**src/rtl/hazard_scoreboard.sv**
```systemverilog
// rtl/hazard_scoreboard.sv - parametrised ID-stage hazard unit: stall, flush, forwarding selects, counters
module hazard_scoreboard #(
    parameter int REG_AW       = 5,
    parameter int NUM_STAGES   = 3,
    parameter int FWD_EN       = 1,
    parameter int FLUSH_CYCLES = 2,
    parameter int CNT_W        = 32,
    parameter int SEL_W        = $clog2(NUM_STAGES + 1)
) (
    input  logic              clk,
    input  logic              rst_n,
    input  logic              id_valid,
    input  logic [REG_AW-1:0] id_rs1,
    input  logic [REG_AW-1:0] id_rs2,
    input  logic              id_rs1_used,
    input  logic              id_rs2_used,
    input  logic [REG_AW-1:0] id_rd,
    input  logic              id_rf_we,
    input  logic              id_is_load,
    input  logic              ex_redirect,
    output logic              stall,
    output logic              flush,
    output logic [SEL_W-1:0]  fwd_sel_rs1,
    output logic [SEL_W-1:0]  fwd_sel_rs2,
    output logic [CNT_W-1:0]  stall_cnt,
    output logic [CNT_W-1:0]  flush_cnt
);

    localparam logic [1:0] MASK_LOAD = 2'(FLUSH_CYCLES - 1);

    logic [NUM_STAGES:1] sb_valid;
    logic [NUM_STAGES:1] sb_we;
    logic [NUM_STAGES:1] sb_load;
    logic [REG_AW-1:0]   sb_rd [1:NUM_STAGES];
    logic [1:0]          mask_cnt;

    logic [NUM_STAGES:1] hit1;
    logic [NUM_STAGES:1] hit2;
    logic [SEL_W-1:0]    sel1;
    logic [SEL_W-1:0]    sel2;
    logic                hazard;
    logic                issue;

    always_comb begin
        hit1 = '0;
        hit2 = '0;
        for (int k = 1; k <= NUM_STAGES; k++) begin
            hit1[k] = id_rs1_used && (id_rs1 != '0) && sb_valid[k] && sb_we[k] && (sb_rd[k] == id_rs1);
            hit2[k] = id_rs2_used && (id_rs2 != '0) && sb_valid[k] && sb_we[k] && (sb_rd[k] == id_rs2);
        end
    end

    // Scan oldest to youngest so the youngest match overwrites the select last.
    always_comb begin
        sel1 = '0;
        sel2 = '0;
        for (int k = NUM_STAGES; k >= 1; k--) begin
            if (hit1[k]) sel1 = SEL_W'(k);
            if (hit2[k]) sel2 = SEL_W'(k);
        end
    end

    assign hazard      = (FWD_EN != 0) ? (sb_load[1] && (hit1[1] || hit2[1]))
                                       : ((|hit1) || (|hit2));
    assign flush       = ex_redirect || (mask_cnt != 2'd0);
    assign stall       = id_valid && hazard && !flush;
    assign issue       = id_valid && !stall && !flush;
    assign fwd_sel_rs1 = (FWD_EN != 0) ? sel1 : '0;
    assign fwd_sel_rs2 = (FWD_EN != 0) ? sel2 : '0;

    always_ff @(posedge clk or negedge rst_n) begin
        if (!rst_n) begin
            sb_valid  <= '0;
            sb_we     <= '0;
            sb_load   <= '0;
            for (int k = 1; k <= NUM_STAGES; k++) sb_rd[k] <= '0;
            mask_cnt  <= 2'd0;
            stall_cnt <= '0;
            flush_cnt <= '0;
        end else begin
            // x0 writes are dropped at entry so they can never be matched later.
            sb_valid[1] <= issue;
            sb_we[1]    <= id_rf_we && (id_rd != '0);
            sb_load[1]  <= id_is_load;
            sb_rd[1]    <= id_rd;
            for (int k = 2; k <= NUM_STAGES; k++) begin
                sb_valid[k] <= sb_valid[k-1];
                sb_we[k]    <= sb_we[k-1];
                sb_load[k]  <= sb_load[k-1];
                sb_rd[k]    <= sb_rd[k-1];
            end
            if (ex_redirect)
                mask_cnt <= MASK_LOAD;
            else if (mask_cnt != 2'd0)
                mask_cnt <= mask_cnt - 2'd1;
            if (stall && (stall_cnt != '1))
                stall_cnt <= stall_cnt + CNT_W'(1);
            if (ex_redirect && (flush_cnt != '1))
                flush_cnt <= flush_cnt + CNT_W'(1);
        end
    end

endmodule

```
**config.mk**
```make
export PLATFORM = ihp-sg13g2
export DESIGN_NAME = hazard_scoreboard
export DESIGN_NICKNAME = d
export VERILOG_FILES = /design/src/rtl/hazard_scoreboard.sv
export SDC_FILE = /design/constraint.sdc
export NUM_CORES = 1
export LEC_CHECK = 0
export BUFFER_PORTS_ARGS = -buffer_cell sg13g2_buf_2
export CAP_MARGIN = 10
export CELL_PAD_IN_SITES_DETAIL_PLACEMENT = 1
export CELL_PAD_IN_SITES_GLOBAL_PLACEMENT = 2
export CORE_MARGIN = 20
export CORE_UTILIZATION = 41
export DETAILED_ROUTE_END_ITERATION = 16
export GPL_TIMING_DRIVEN = 0
export HOLD_SLACK_MARGIN = 0.02
export PLACE_DENSITY_LB_ADDON = 0.12
export SLEW_MARGIN = 20
export SYNTH_ARGS = -nofsm -noshare
export SYNTH_HDL_FRONTEND = slang
export SYNTH_SLANG_ARGS = --single-unit
```
**constraint.sdc**
```tcl
create_clock -name clk -period 3.2 [get_ports clk]
set_clock_uncertainty 0.2 [all_clocks]
set_input_delay 0.32 -clock clk [delete_from_list [all_inputs] [get_ports clk]]
set_output_delay 0.32 -clock clk [all_outputs]
set_load 0.02 [all_outputs]
```
**ihp-sg13g2_excerpts/config.mk**
```make
# Some lines of ihp-sg13g2/config.mk
# A value set with ?= is a default, which the design's own settings replace.
export DONT_USE_CELLS += \
sg13g2_lgcp_1 \
sg13g2_sighold \
sg13g2_slgcp_1 \
sg13g2_dfrbp_2
export IO_PLACER_V ?= Metal2
export IO_PLACER_H ?= Metal3
export MIN_ROUTING_LAYER    ?= Metal2
export MAX_ROUTING_LAYER    ?= Metal5
```
**ihp-sg13g2_excerpts/tech.lef**
```lef
# Some lines of ihp-sg13g2/lef/sg13g2_tech.lef
LAYER Metal2
  TYPE ROUTING ;
  DIRECTION VERTICAL ;
  PITCH 0.48 ;
  WIDTH 0.20 ;
END Metal2
LAYER Metal3
  TYPE ROUTING ;
  DIRECTION HORIZONTAL ;
  PITCH 0.42 ;
  WIDTH 0.20 ;
END Metal3
LAYER Metal4
  TYPE ROUTING ;
  DIRECTION VERTICAL ;
  PITCH 0.48 ;
  WIDTH 0.20 ;
END Metal4
LAYER Metal5
  TYPE ROUTING ;
  DIRECTION HORIZONTAL ;
  PITCH 0.42 ;
  WIDTH 0.20 ;
END Metal5
# Some lines of ihp-sg13g2/lef/sg13g2_stdcell.lef
SITE CoreSite
  CLASS CORE ;
  SIZE 0.48 BY 3.78 ;
END CoreSite
```
**ihp-sg13g2_excerpts/setRC.tcl**
```tcl
# Some lines of ihp-sg13g2/setRC.tcl
# Resistance in kohm and capacitance in pF, per um of wire. Final timing uses extracted values instead.
set_layer_rc -layer Metal2 -resistance 2.53519E-03 -capacitance 1.69121E-04
set_layer_rc -layer Metal3 -resistance 1.54329E-03 -capacitance 1.82832E-04
set_layer_rc -layer Metal4 -resistance 6.31424E-04 -capacitance 1.66454E-04
set_layer_rc -layer Metal5 -resistance 6.84051E-04 -capacitance 8.57431E-05
set_wire_rc -signal -resistance 2.07259E-03 -capacitance 1.73072E-04
set_wire_rc -clock -resistance 2.48603E-03 -capacitance 1.44812E-04
```
**ihp-sg13g2_excerpts/cells.lib**
```liberty
/* An excerpt, not the whole library; the values are those that the flow read. Cells: for some kinds
   of gate, the type with the most total area after synthesis of run 1. It also covers part of the
   worst setup path after layout of run 1. Delay tables are given for some arcs of that path. Where
   several tables fit an arc's edges, the slowest sets its delay; tables that set no delay on this
   path are left out. Further tables are examples, with their first few index points only. Other
   cells, attributes and tables are omitted. */
/* ihp-sg13g2/lib/sg13g2_stdcell_typ_1p20V_25C.lib */
library (sg13g2_stdcell_typ_1p20V_25C) {
  delay_model : table_lookup;
  capacitive_load_unit (1,pf);
  leakage_power_unit : "1pW";
  time_unit : "1ns";
  voltage_unit : "1V";
  nom_temperature : 25;
  nom_voltage : 1.2;
  operating_conditions (sg13g2_stdcell_typ_1p20V_25C) {
    process : 1;
    temperature : 25;
    voltage : 1.2;
  }
  lu_table_template (TIMING_DELAY_7x7ds1) {
    variable_1 : input_net_transition;
    variable_2 : total_output_net_capacitance;
  }
  power_lut_template (passive_POWER_7x1ds1) {
    variable_1 : input_transition_time;
  }
  cell (sg13g2_a21oi_1) {
    area : 9.072;
    cell_leakage_power : 114.477;
    pin (Y) {
      direction : "output";
      function : "!((A1*A2)+B1)";
      max_capacitance : 0.3;
    }
    pin (A1) {
      direction : "input";
      capacitance : 0.00301392;
    }
    pin (A2) {
      direction : "input";
      capacitance : 0.00304949;
    }
    pin (B1) {
      direction : "input";
      capacitance : 0.00287829;
    }
  }
  cell (sg13g2_and2_1) {
    area : 9.072;
    cell_leakage_power : 137.61;
    pin (X) {
      direction : "output";
      function : "(A*B)";
      max_capacitance : 0.3;
    }
    pin (A) {
      direction : "input";
      capacitance : 0.00254256;
    }
    pin (B) {
      direction : "input";
      capacitance : 0.00253612;
    }
  }
  cell (sg13g2_buf_2) {
    area : 9.072;
    pin (X) {
      direction : "output";
      function : "A";
      max_capacitance : 0.6;
      timing () {
        related_pin : "A";
        timing_sense : positive_unate;
        timing_type : combinational;
        cell_rise (TIMING_DELAY_7x7ds1) {
          index_1 ("0.0186, 0.0966, 0.174, 0.3294, 0.6408, 1.263, 2.5074");
          index_2 ("0.001, 0.0468, 0.078, 0.1296, 0.216, 0.36, 0.6");
          values ( \
            "0.0560683, 0.126202, 0.169967, 0.241918, 0.362315, 0.562233, 0.895548", \
            "0.0935084, 0.164723, 0.20844, 0.280341, 0.400506, 0.601202, 0.934418", \
            "0.117733, 0.190429, 0.234213, 0.306203, 0.42641, 0.626761, 0.960431", \
            "0.152792, 0.229717, 0.272788, 0.344359, 0.46425, 0.664215, 0.997503", \
            "0.200937, 0.287749, 0.330368, 0.401223, 0.520785, 0.719891, 1.05289", \
            "0.26609, 0.368462, 0.411913, 0.48229, 0.601108, 0.800279, 1.13212", \
            "0.354724, 0.48041, 0.528316, 0.600564, 0.719995, 0.917843, 1.24889" \
          );
        }
      }
    }
    pin (A) {
      direction : "input";
      capacitance : 0.00261926;
    }
  }
  cell (sg13g2_dfrbpq_1) {
    area : 48.9888;
    cell_leakage_power : 510.516;
    pin (Q) {
      direction : "output";
      function : "IQ";
      max_capacitance : 0.3;
    }
    pin (CLK) {
      direction : "input";
      capacitance : 0.00276968;
      internal_power () {
        rise_power (passive_POWER_7x1ds1) {
          index_1 ("0.0186, 0.0966");
          values ( \
            "0.0110468, 0.0106605" \
          );
        }
      }
    }
    pin (D) {
      direction : "input";
      capacitance : 0.00141962;
    }
    pin (RESET_B) {
      direction : "input";
      capacitance : 0.00508666;
    }
    ff (IQ,IQN) {
      clear : "RESET_B'";
      clocked_on : "CLK";
      next_state : "D";
    }
  }
  cell (sg13g2_nand4_1) {
    area : 10.8864;
    cell_leakage_power : 91.5718;
    pin (Y) {
      direction : "output";
      function : "!(A*B*C*D)";
      max_capacitance : 0.3;
    }
    pin (A) {
      direction : "input";
      capacitance : 0.00287103;
    }
    pin (B) {
      direction : "input";
      capacitance : 0.00301034;
    }
    pin (C) {
      direction : "input";
      capacitance : 0.00302907;
    }
    pin (D) {
      direction : "input";
      capacitance : 0.00299934;
    }
  }
  cell (sg13g2_nor4_2) {
    area : 21.7728;
    pin (Y) {
      direction : "output";
      function : "!(A+B+C+D)";
      max_capacitance : 0.6;
      timing () {
        related_pin : "B";
        timing_sense : negative_unate;
        timing_type : combinational;
        cell_rise (TIMING_DELAY_7x7ds1) {
          index_1 ("0.0186, 0.0966, 0.174, 0.3294, 0.6408, 1.263, 2.5074");
          index_2 ("0.001, 0.0468, 0.078, 0.1296, 0.216, 0.36, 0.6");
          values ( \
            "0.106402, 0.381209, 0.565723, 0.870422, 1.38039, 2.23012, 3.64633", \
            "0.131772, 0.407908, 0.592791, 0.898184, 1.40872, 2.25888, 3.6756", \
            "0.148284, 0.429142, 0.614416, 0.91995, 1.43094, 2.28123, 3.69725", \
            "0.171035, 0.469407, 0.655678, 0.961455, 1.47611, 2.32276, 3.73989", \
            "0.198486, 0.541047, 0.735455, 1.04524, 1.55715, 2.40812, 3.82583", \
            "0.229612, 0.652975, 0.869757, 1.19948, 1.724, 2.5772, 3.99471", \
            "0.283305, 0.82364, 1.08197, 1.45514, 2.02385, 2.90841, 4.33699" \
          );
        }
      }
    }
    pin (A) {
      direction : "input";
      capacitance : 0.00575888;
    }
    pin (B) {
      direction : "input";
      capacitance : 0.00571716;
    }
    pin (C) {
      direction : "input";
      capacitance : 0.00567206;
    }
    pin (D) {
      direction : "input";
      capacitance : 0.00553397;
    }
  }
  cell (sg13g2_xor2_1) {
    area : 14.5152;
    cell_leakage_power : 184.817;
    pin (X) {
      direction : "output";
      function : "(A^B)";
      max_capacitance : 0.3;
      timing () {
        related_pin : "A";
        timing_sense : positive_unate;
        timing_type : combinational;
        when : "!B";
        cell_fall (TIMING_DELAY_7x7ds1) {
          index_1 ("0.0186, 0.0966, 0.174, 0.3294, 0.6408, 1.263, 2.5074");
          index_2 ("0.001, 0.0234, 0.039, 0.0648, 0.108, 0.18, 0.3");
          values ( \
            "0.0876569, 0.14919, 0.184604, 0.242274, 0.338195, 0.498148, 0.764441", \
            "0.116582, 0.179129, 0.214719, 0.272396, 0.368409, 0.528318, 0.794548", \
            "0.136023, 0.200303, 0.236138, 0.293985, 0.390034, 0.549977, 0.81617", \
            "0.163493, 0.231387, 0.267732, 0.325972, 0.422253, 0.582286, 0.848592", \
            "0.200369, 0.275194, 0.312101, 0.370525, 0.467085, 0.627113, 0.893646", \
            "0.24492, 0.331652, 0.371307, 0.431074, 0.527331, 0.686868, 0.953072", \
            "0.297372, 0.403567, 0.447461, 0.510673, 0.610219, 0.771022, 1.03849" \
          );
        }
      }
    }
    pin (A) {
      direction : "input";
      capacitance : 0.00574527;
    }
    pin (B) {
      direction : "input";
      capacitance : 0.00513561;
    }
  }
}
```
# Cells and area after synthesis of run 1, for the excerpt's cell types
[synth_cell_usage]
columns = ["cell_type", "count", "area_um2"]
rows = [
  ["dfrbpq_1", 88, 4311.0],
  ["xor2_1", 44, 638.7],
  ["nand4_1", 27, 293.9],
  ["and2_1", 21, 190.5],
  ["a21oi_1", 19, 172.4],
  ["nor4_2", 4, 87.1],
  ["buf_2", 5, 45.4],
  ["other types (20)", 173, 1877.9],
  ["total", 381, 7616.9],
]

# Cell delays on the worst setup path of the routed design of run 1
# With extracted wires. A load is pins plus wire; the timer also models wire resistance, so a delay can differ from the table's value at that load.
[layout_path_start]
path_kind = "reg-to-output"
launch_clock_arrival_ns = 0.3306
[layout_arcs]
columns = ["cell_type", "pins", "edge_in_out", "input_wire_delay_ns", "input_transition_ns", "load_pF", "arc_delay_ns"]
rows = [
  ["dfrbpq_1", "CLK -> Q", "rise -> fall", 0.0000, 0.0337, 0.0186, 0.2043],
  ["xor2_1", "A -> X", "fall -> fall", 0.0004, 0.0648, 0.0083, 0.1249],
  ["nor4_2", "B -> Y", "fall -> rise", 0.0001, 0.0731, 0.0065, 0.1575],
  ["nand4_1", "C -> Y", "rise -> fall", 0.0001, 0.1181, 0.0177, 0.2472],
  ["a21o_2", "A2 -> X", "fall -> fall", 0.0002, 0.2277, 0.0262, 0.2390],
  ["inv_4", "A -> Y", "fall -> rise", 0.0003, 0.0675, 0.0353, 0.0571],
  ["buf_8", "A -> X", "rise -> rise", 0.0003, 0.0499, 0.0173, 0.0774],
  ["buf_2", "A -> X", "rise -> rise", 0.0002, 0.0233, 0.0226, 0.0912],
]
[layout_path_end]
arrival_ns = 1.5311
required_ns = 2.6800
slack_ns = 1.1489

==> results of run 1 <==
[state kept, by name, indices dropped and copies added (netlist names)]
register and cells:
flush_cnt 32, stall_cnt 32, sb_rd 15, sb_valid 3, sb_we 3, mask_cnt 2
sb_load 1
[through the flow]
step	cells	hold slack, ns
after floorplan	381	-0.00810
after global placement	473	-0.00546
after detailed placement	497	-0.00476
after CTS	535	0.0355
after global routing	535	0.0455
final	535	0.0346
[routing by layer]
layer	vias to the layer above	part of all wire, %	GRT usage [%]
Metal1	1711	-	-
Metal4	5	1.0	0.0731
Metal2	1506	56	18.5
Metal5	-	0.067	0
Metal3	35	43	11.2
[area by class of cell]
type / count / area (sq um)
clock buffers: 17 / 392
fillers: 1156 / 8700
clock inverters: 8 / 43.5
inverters: 14 / 81.6
flip-flops and latches: 88 / 4310
repair buffers: 129 / 1220
plain buffers: 9 / 131
multi-input cells: 270 / 3090
[logic make-up (layout without fill, tap and decap cells)]
| logic type | count (synthesis) | after routing |
|---|---|---|
| and+or+nand+nor | 166 | 166 |
| DFF | 88 | 88 |
| xor gates and xnor gates | 75 | 75 |
| AOI/OAI and AO/OA | 24 | 24 |
| buffers and inverters | 23 | 177 |
| muxes | 5 | 5 |
[how the worst max path moves through the flow]
stage,start,to,slack (ns)
2_1_floorplan,id_rs1[2],stall_cnt[10],1.58
3_3_place_gp,id_rs2[3],stall,1.23
3_5_place_dp,id_rs2[3],stall_cnt[22],1.08
4_1_cts,ex_redirect,stall,1.11
5_1_grt,sb_rd[14],stall,1.04
6_report,sb_rd[14],stall,1.15
[synthesized netlist by cell type]
master    instances  area share (%)
nor2b_2           1            0.17
nor2_1           16             1.5
xor2_1           44             8.4
a21o_1            4            0.67
and4_1           12             2.3
buf_4             1            0.19
buf_8             3            0.93
a21o_2            1            0.19
nor3_1           11             1.3
xnor2_1          31             5.9
nand2_2           1            0.14
nand3_1          25             3.0
mux2_1            5             1.2
and2_1           21             2.5
inv_4             1            0.14
nand4_1          27             3.9
nand2_1          19             1.8
nor3_2            1            0.21
nor4_1           10             1.4
nor4_2            4             1.1
or2_2             1            0.14
nand2b_1          7            0.83
a21oi_1          19             2.3
inv_1            13            0.93
and3_1           10             1.7
dfrbpq_1         88              57
buf_2             5            0.60
[repair_timing]
item | CTS | global route
setup endpoints to repair | 0 | 0
hold buffers | 13 | 0
hold endpoints to repair | 15 | 0
[report_power, final]
group | internal, mW | switching [mW]
Combinational | 0.0704 | 0.0859
Clock | 0.384 | 0.294
Sequential | 1.54 | 0.0319
==> run summary, run 1 <==
HP Class -> flop to flop
final setup margin -> 1.15 ns
max-slew violations -> 0
HP Start -> sb_rd[7]
fin nets -> 552
post-route ant nets -> 0
crit path DAT -> 1.53 ns
post-synthesis instance total -> 381
sequential element share of the synthesized area -> 56.6%
DIE HEIGHT -> 176 microns
TritonCTS clock tree -> done
core area -> 18,000 sq um
pre-CTS setup slack -> 1.08 ns
total grt overflow -> 0
Crit-path slowest cell -> nand4_1
status -> finished, violations left
Post-Syn Area -> 7620 sq um
Min-Delay Path Depth -> 0
Critical Path Max Stage Delay -> 0.25 ns
mux share of post-synthesis cell area -> 1.19%
WP data required -> 2.68 ns
Metal3 wire length -> 7.00 mm
Power Density -> 259 nW/um^2
GRT Total Usage -> 7.24%
Crit path max-delay family -> simple AND/OR/NAND/NOR gates
Rows -> 35
Core Util, Final -> 51.6%
DRC viols -> 0
failing checks -> max-fanout violations
antenna violations before repair -> 0
Leakage -> 555 nW
Fmax achieved -> 488 MHz
setup TNS -> 0 ns
sequence of cells on the critical path -> xor2_1 > nor4_2 > nand4_1 > a21o_2 > inv_4 > buf_8 > buf_2
share of cells above drive strength 1 -> 23.9%
Ant. Diodes -> 0
xor/xnor share of the synthesized area -> 14.3%
crit-path max FO -> 4
Final Cycle Share -> 64.1%
final hold violations -> 0
reg2reg start -> stall_cnt[1]
most common library cell in the layout ignoring fill and taps -> buf_2
clock buffer depth -> 2
post-route cell area -> 9270 sq um
CTS H-tree lvls -> 4
first-pass GRT wire length -> 25.3 mm
WL Metal2 -> 9.14 mm
Die W -> 176 microns
Hold Path End -> sb_rd[2]
pins over their fanout limit -> 1
PostCTS Resize Cnt -> 0
post-synthesis compound-gate area fraction -> 3.12%
I/O Pins -> 93
CTS buffer count -> 17
post-CTS setup repair buffer count -> 0
post-synth net total -> 404
Period minus WS final -> 2.05 ns
Metal4 routed WL -> 168 microns
crit path kind -> flop to output pin
pin count of the biggest net entering global routing -> 17
RSZ-0062 raised after global routing -> false
gpl congestion -> 0.504
n_taps -> 0
Detailed Routing Iterations Pass 1 -> 4
Slew @ Worst Pin -> 0.277 ns
Simple-Gate Fraction of Synth Area -> 22.0%
clk sinks -> 88
Clock Pin Slew Worst Setup and Hold Paths -> 0.03 ns
effective utilization at floorplan -> 42.4%
Crit. path cell count -> 7
Worst VDD drop -> 5210 uV
max_slew headroom -> 89.0%
max-cap violations -> 0
Yosys warnings -> 1
most frequent cells in the layout -> 97 x buf_2, 88 x dfrbpq_1, 44 x xor2_1
vias in the first global route -> 3,595
Netlist cell types -> 27
Setup-failing EPs final -> 0
DPL Wire Length -> 12.6 mm
die area -> 31,100 sq um
average cell area after synthesis -> 20.0 sq um
Iteration-0 DRC Markers -> 96
DP Area -> 8630 sq um
Startpoint Class -> flop
Register-to-Register Path Depth -> 8
CP Capture Type -> output pin
CP Buf/Inv Count -> 3
Root Buffer -> buf_4
FF-to-FF setup slack -> 1.31 ns
Power Total -> 2.41 mW
P&R area growth vs syn -> 21.7%
final WL -> 16.3 mm
port bufs -> 92
main combinational cell family by area after synthesis -> simple AND/OR/NAND/NOR gates
Clock Latency Late Sink -> 0.33 ns
DR vias/cell -> 6.09
DR vias -> 3,257
RR Endpoint -> stall_cnt[15]
#FFs+latches synth -> 88
DR WL/cell -> 30.5 microns
No activity file was read; power rests on OpenSTA's default activity.
==> run 2: changes to the inputs <==
- CORE_UTILIZATION: 41 -> 34
- clock period: 3.2 -> 1.78 ns (I/O delays scaled with it)
==> run 2 against run 1 <==
The run still ends with max-fanout violations unresolved. First-iteration DRC count grew 8.3%. Non-clock buffer count grew 19. Count of clock-buffer cells in the layout is the same. Worst hold slack lost 0.0040 ns. Sequential power grew 80%. Sequential cell count is the same. Register-to-register slack lost 1.3 ns.
==> run summary, run 2 (same netlist as run 1, synthesis figures left out) <==
Detailed Routing Iterations Pass 1 -> 4
non-filler instance count after layout -> 554
CP Capture Type -> flop
max-slew violations -> 0
Crit-path slowest cell -> dfrbpq_1
cell internal pwr -> 4.26 mW
TritonCTS clock tree -> done
DR WL/cell -> 30.4 microns
share of cells above drive strength 1 -> 26.9%
Worst VDD drop -> 6050 uV
GRT Total Usage -> 6.42%
Sw Pwr -> 841 uW
most common library cell in the layout ignoring fill and taps -> buf_2
Clock Pin Slew Worst Setup and Hold Paths -> 0.03 ns
Critical Path Max Stage Delay -> 0.20 ns
RSZ-0062 raised after global routing -> true
Slew @ Worst Pin -> 0.274 ns
gpl congestion -> 0.515
HP Start -> sb_rd[11]
top layer used by detailed routing -> Metal4
status -> finished, violations left
Fmax achieved -> 578 MHz
Metal3 wire length -> 7.31 mm
final setup margin -> 0.0484 ns
Switching Share -> 16.5%
die area -> 36,000 sq um
CTS H-tree lvls -> 4
vias in the first global route -> 3,635
port bufs -> 92
Register-to-Register Path Depth -> 9
Leakage -> 742 nW
most frequent cells in the layout -> 105 x buf_2, 86 x dfrbpq_1, 44 x xor2_1
WL Metal2 -> 9.52 mm
CTS buffer count -> 17
antenna violations before repair -> 0
Power Density -> 515 nW/um^2
Metal4 routed WL -> 31 microns
Rows -> 38
DIE HEIGHT -> 190 microns
max_slew headroom -> 89.1%
Period minus WS final -> 1.73 ns
Iteration-0 DRC Markers -> 104
total grt overflow -> 0
I/O Pins -> 93
Ant. Diodes -> 0
Setup-failing EPs final -> 0
Hold Path End -> sb_rd[6]
core area -> 21,400 sq um
DRC viols -> 0
worst hold slack -> 0.0306 ns
Final Cycle Share -> 97.3%
failing checks -> max-fanout violations
crit path from -> sb_rd[14]
Die W -> 190 microns
DPL Wire Length -> 12.6 mm
crit path DAT -> 1.69 ns
crit-path max FO -> 8
DR vias/cell -> 5.97
Regs by FF count -> flush_cnt (32), stall_cnt (32), sb_rd (15)
first-pass GRT wire length -> 25.9 mm
Min-Delay Path Depth -> 0
pins over their fanout limit -> 1
RR Endpoint -> stall_cnt[17]
HP Class -> flop to flop
clk sinks -> 88
Startpoint Class -> flop
final hold violations -> 0
dpl cells -> 496
n_taps -> 0
post-route ant nets -> 0
Clock Latency Late Sink -> 0.29 ns
sequence of cells on the critical path -> xor2_1 > nor4_2 > nand4_1 > buf_2 > a21o_2 > inv_4 > buf_2 > nand4_1 > xnor2_1
Reg power frac -> 55.6%
pin count of the biggest net entering global routing -> 17
DR vias -> 3,306
reg2reg start -> sb_rd[14]
clock share of power -> 38.8%
max-cap violations -> 0
Root Buffer -> buf_8
fin nets -> 571
Comb pwr share -> 5.6%
pre-CTS setup slack -> -0.287 ns
clock buffer depth -> 2
P&R area growth vs syn -> 30.1%
effective utilization at floorplan -> 35.5%
FF-to-FF setup slack -> 0.05 ns
WP data required -> 1.74 ns
final WL -> 16.9 mm
crit path kind -> flop to flop
-- run 2: repair_timing --
action                     4_1_cts  5_1_grt
hold buffers                    15        0
hold endpoints to repair        16        0
resized for setup                8       15
setup endpoints to repair       31       30
pin swaps                        5       13
setup buffers                    9       11
-- run 2: metrics by stage --
step                instance area, sq um  TNS [ns]  utilization [%]  power, mW
detailed placement                  8620     -5.51             40.2       3.13
finish                              9910         0             46.2       5.10
CTS                                 9730         0             45.4       5.15
floorplan                           7620         0                -       2.97
global route                        9910    -0.442             46.2       5.26
global placement                    8450    -0.181             39.4       3.11
-- run 2: area by class of cell --
type,count,area [sq um]
clock inverters,8,43.5
plain buffers,8,107
inverters,14,81.6
flip-flops and latches,88,4310
fillers,1415,11500
repair buffers,149,1470
multi-input cells,270,3140
clock buffers,17,749
-- run 2: routing by layer --
metal,vias to the layer above,global-route usage (%)
Metal5,-,0
Metal4,0,0
Metal3,12,9.93
Metal2,1548,16.5
Metal1,1746,-
-- run 2: how the worst max path moves through the flow --
stage / to / slack (ns) / depth (start not counted)
after global placement: stall_cnt[13] / -0.03 / 9
after CTS: flush_cnt[9] / 0.004 / 8
after floorplan: flush_cnt[9] / 0.24 / 7
final: stall_cnt[17] / 0.05 / 9
after global routing: stall / -0.08 / 7
after detailed placement: stall_cnt[5] / -0.29 / 10
-- run 2: power groups by stage --
stage | clock [mW] | combinational (mW) | sequential, mW
after floorplan | 0 | 0.0923 | 2.88
after global placement | 0 | 0.252 | 2.86
after detailed placement | 0 | 0.270 | 2.86
after CTS | 2.02 | 0.292 | 2.83
after global routing | 2.10 | 0.313 | 2.84
final | 1.98 | 0.286 | 2.83
-- run 2: critical path, delay by kind of cell (launching register included) --
family                    cells  cell delay, ns
and+or+nand+nor               3            0.45
AOI/OAI and AO/OA             1            0.16
xor gates and xnor gates      2            0.28
DFF                           1            0.20
buffers and inverters         3            0.31
==> run 3: changes to the inputs <==
- CORE_MARGIN: 20 -> 17
- MAX_ROUTING_LAYER: not set -> Metal4
==> run 3 against run 2 <==
Worst setup slack got worse by 0.058 ns. Non-clock buffer count did not move. Combinational power barely moved. Final cell count did not move. Sequential share of layout area barely moved. Largest cell class unchanged. Register-to-register slack got worse by 0.04 ns. Die area fell by 6.2%. Total power barely moved. The run ends with max-fanout violations, negative setup slack unresolved.
==> run summary, run 3 (same netlist as run 1, synthesis figures left out) <==
status -> finished, violations left
failing checks -> max-fanout violations, negative setup slack
footprint of the multi-input gates -> 3140 sq um
Die W -> 184 microns
Power Density -> 516 nW/um^2
FF-to-FF setup slack -> 0.01 ns
n_taps -> 0
Clock Pin Slew Worst Setup and Hold Paths -> 0.03 ns
Clock Latency Late Sink -> 0.30 ns
DRC viols -> 0
final setup margin -> -0.00968 ns
Leakage -> 780 nW
Setup-failing EPs final -> 1
Worst VDD drop -> 6660 uV
max-slew violations -> 0
clock buffer depth -> 2
CP Buf/Inv Count -> 5
Detailed Routing Iterations Pass 1 -> 4
effective utilization at floorplan -> 34.6%
clk sinks -> 88
Crit-path slowest cell -> dfrbpq_2
antenna violations before repair -> 0
final hold violations -> 0
core area -> 22,000 sq um
I/O Pins -> 93
pins over their fanout limit -> 1
CTS buffer count -> 17
Critical Path Max Stage Delay -> 0.19 ns
Crit path max-delay family -> buffers and inverters
pin count of the biggest net entering global routing -> 17
final WL -> 16.8 mm
most frequent cell on the critical path -> buf_8
Rows -> 39
GRT Total Usage -> 9.66%
post-route cell area -> 9900 sq um
crit path kind -> flop to output pin
Metal4 routed WL -> 86 microns
Metal3 wire length -> 7.44 mm
dpl cells -> 496
share of cells above drive strength 1 -> 27.3%
crit path DAT -> 1.41 ns
Root Buffer -> buf_8
DPL Wire Length -> 12.5 mm
CP Capture Type -> output pin
post-route ant nets -> 0
Power Total -> 5.11 mW
pre-CTS setup slack -> -0.261 ns
clock share of power -> 38.9%
WL Metal2 -> 9.31 mm
cell internal pwr -> 4.26 mW
Startpoint Class -> flop
Core Util, Final -> 45.0%
DR vias/cell -> 5.95
die area -> 33,700 sq um
Comb pwr share -> 5.6%
non-filler instance count after layout -> 554
total grt overflow -> 0
fin nets -> 571
Ant. Diodes -> 0
DIE HEIGHT -> 184 microns
Fillers -> 1,460
most frequent cells in the layout -> 105 x buf_2, 84 x dfrbpq_1, 44 x xor2_1
sequence of cells on the critical path -> buf_1 > xor2_1 > nor4_2 > nand4_1 > buf_2 > a21o_2 > inv_4 > buf_8 > buf_8
Slew @ Worst Pin -> 0.272 ns
WP data required -> 1.40 ns
worst hold slack -> 0.0273 ns
port bufs -> 92
crit-path max FO -> 4
Fmax achieved -> 559 MHz
RSZ-0062 raised after global routing -> true
first-pass GRT wire length -> 26.3 mm
CTS H-tree lvls -> 4
gpl congestion -> 0.605
P&R area growth vs syn -> 30.0%
most common library cell in the layout ignoring fill and taps -> buf_2
Register Area -> 4320 sq um
DR WL/cell -> 30.4 microns
Sw Pwr -> 847 uW
Iteration-0 DRC Markers -> 137
Period minus WS final -> 1.79 ns
Regs by FF count -> flush_cnt (32), stall_cnt (32), sb_rd (15)
Switching Share -> 16.6%
setup TNS -> -0.00968 ns
DR vias -> 3,297
Final Cycle Share -> 101%
max-cap violations -> 0
Reg power frac -> 55.5%
max_slew headroom -> 89.1%
TritonCTS clock tree -> done
vias in the first global route -> 3,669
HP Class -> flop to flop
DP Area -> 8620 sq um
==> run 3: worst paths after layout <==
kind                           start            end  cells past startpoint
setup / recovery           sb_rd[14]          stall                      9
hold / removal             sb_rd[14]       sb_rd[9]                      0
setup reg to reg           sb_rd[14]  stall_cnt[17]                     11
hold reg to reg            sb_rd[14]       sb_rd[9]                      0
max in group asynchronous      rst_n  stall_cnt[15]                      4
min in group asynchronous      rst_n       sb_we[3]                      3
==> run 3: cell type report <==
class / instances / area share (%)
Multi-Input combinational cell: 270 / 31.7
Timing Repair Buffer: 148 / 14.6
Inverter: 14 / 0.824
Sequential cell: 88 / 43.6
Clock inverter: 8 / 0.440
Clock buffer: 17 / 7.57
Buffer: 9 / 1.32
==> run 3: power by group through the flow <==
stage          Clock, mW  Sequential, mW  Combinational (mW)
2_1_floorplan          0            2.88              0.0923
3_3_place_gp           0            2.86               0.251
3_5_place_dp           0            2.86               0.271
4_1_cts             2.02            2.84               0.291
5_1_grt             2.09            2.85               0.317
6_report            1.99            2.84               0.285
==> run 3: what timing repair did <==
action,4_1_cts,5_1_grt
setup buffers,11,9
pin swaps,7,7
setup endpoints to repair,27,34
resized for setup,8,18
hold buffers,14,0
gates cloned,0,0
endpoints found under the hold margin,17,0
==> run 3: layer usage <==
layer	GRT usage, %	vias to the layer above	part of all wire, %
Metal5	-	-	0
Metal4	0	0	0.51
Metal3	10.8	15	44
Metal2	17.8	1536	55
Metal1	-	1746	-
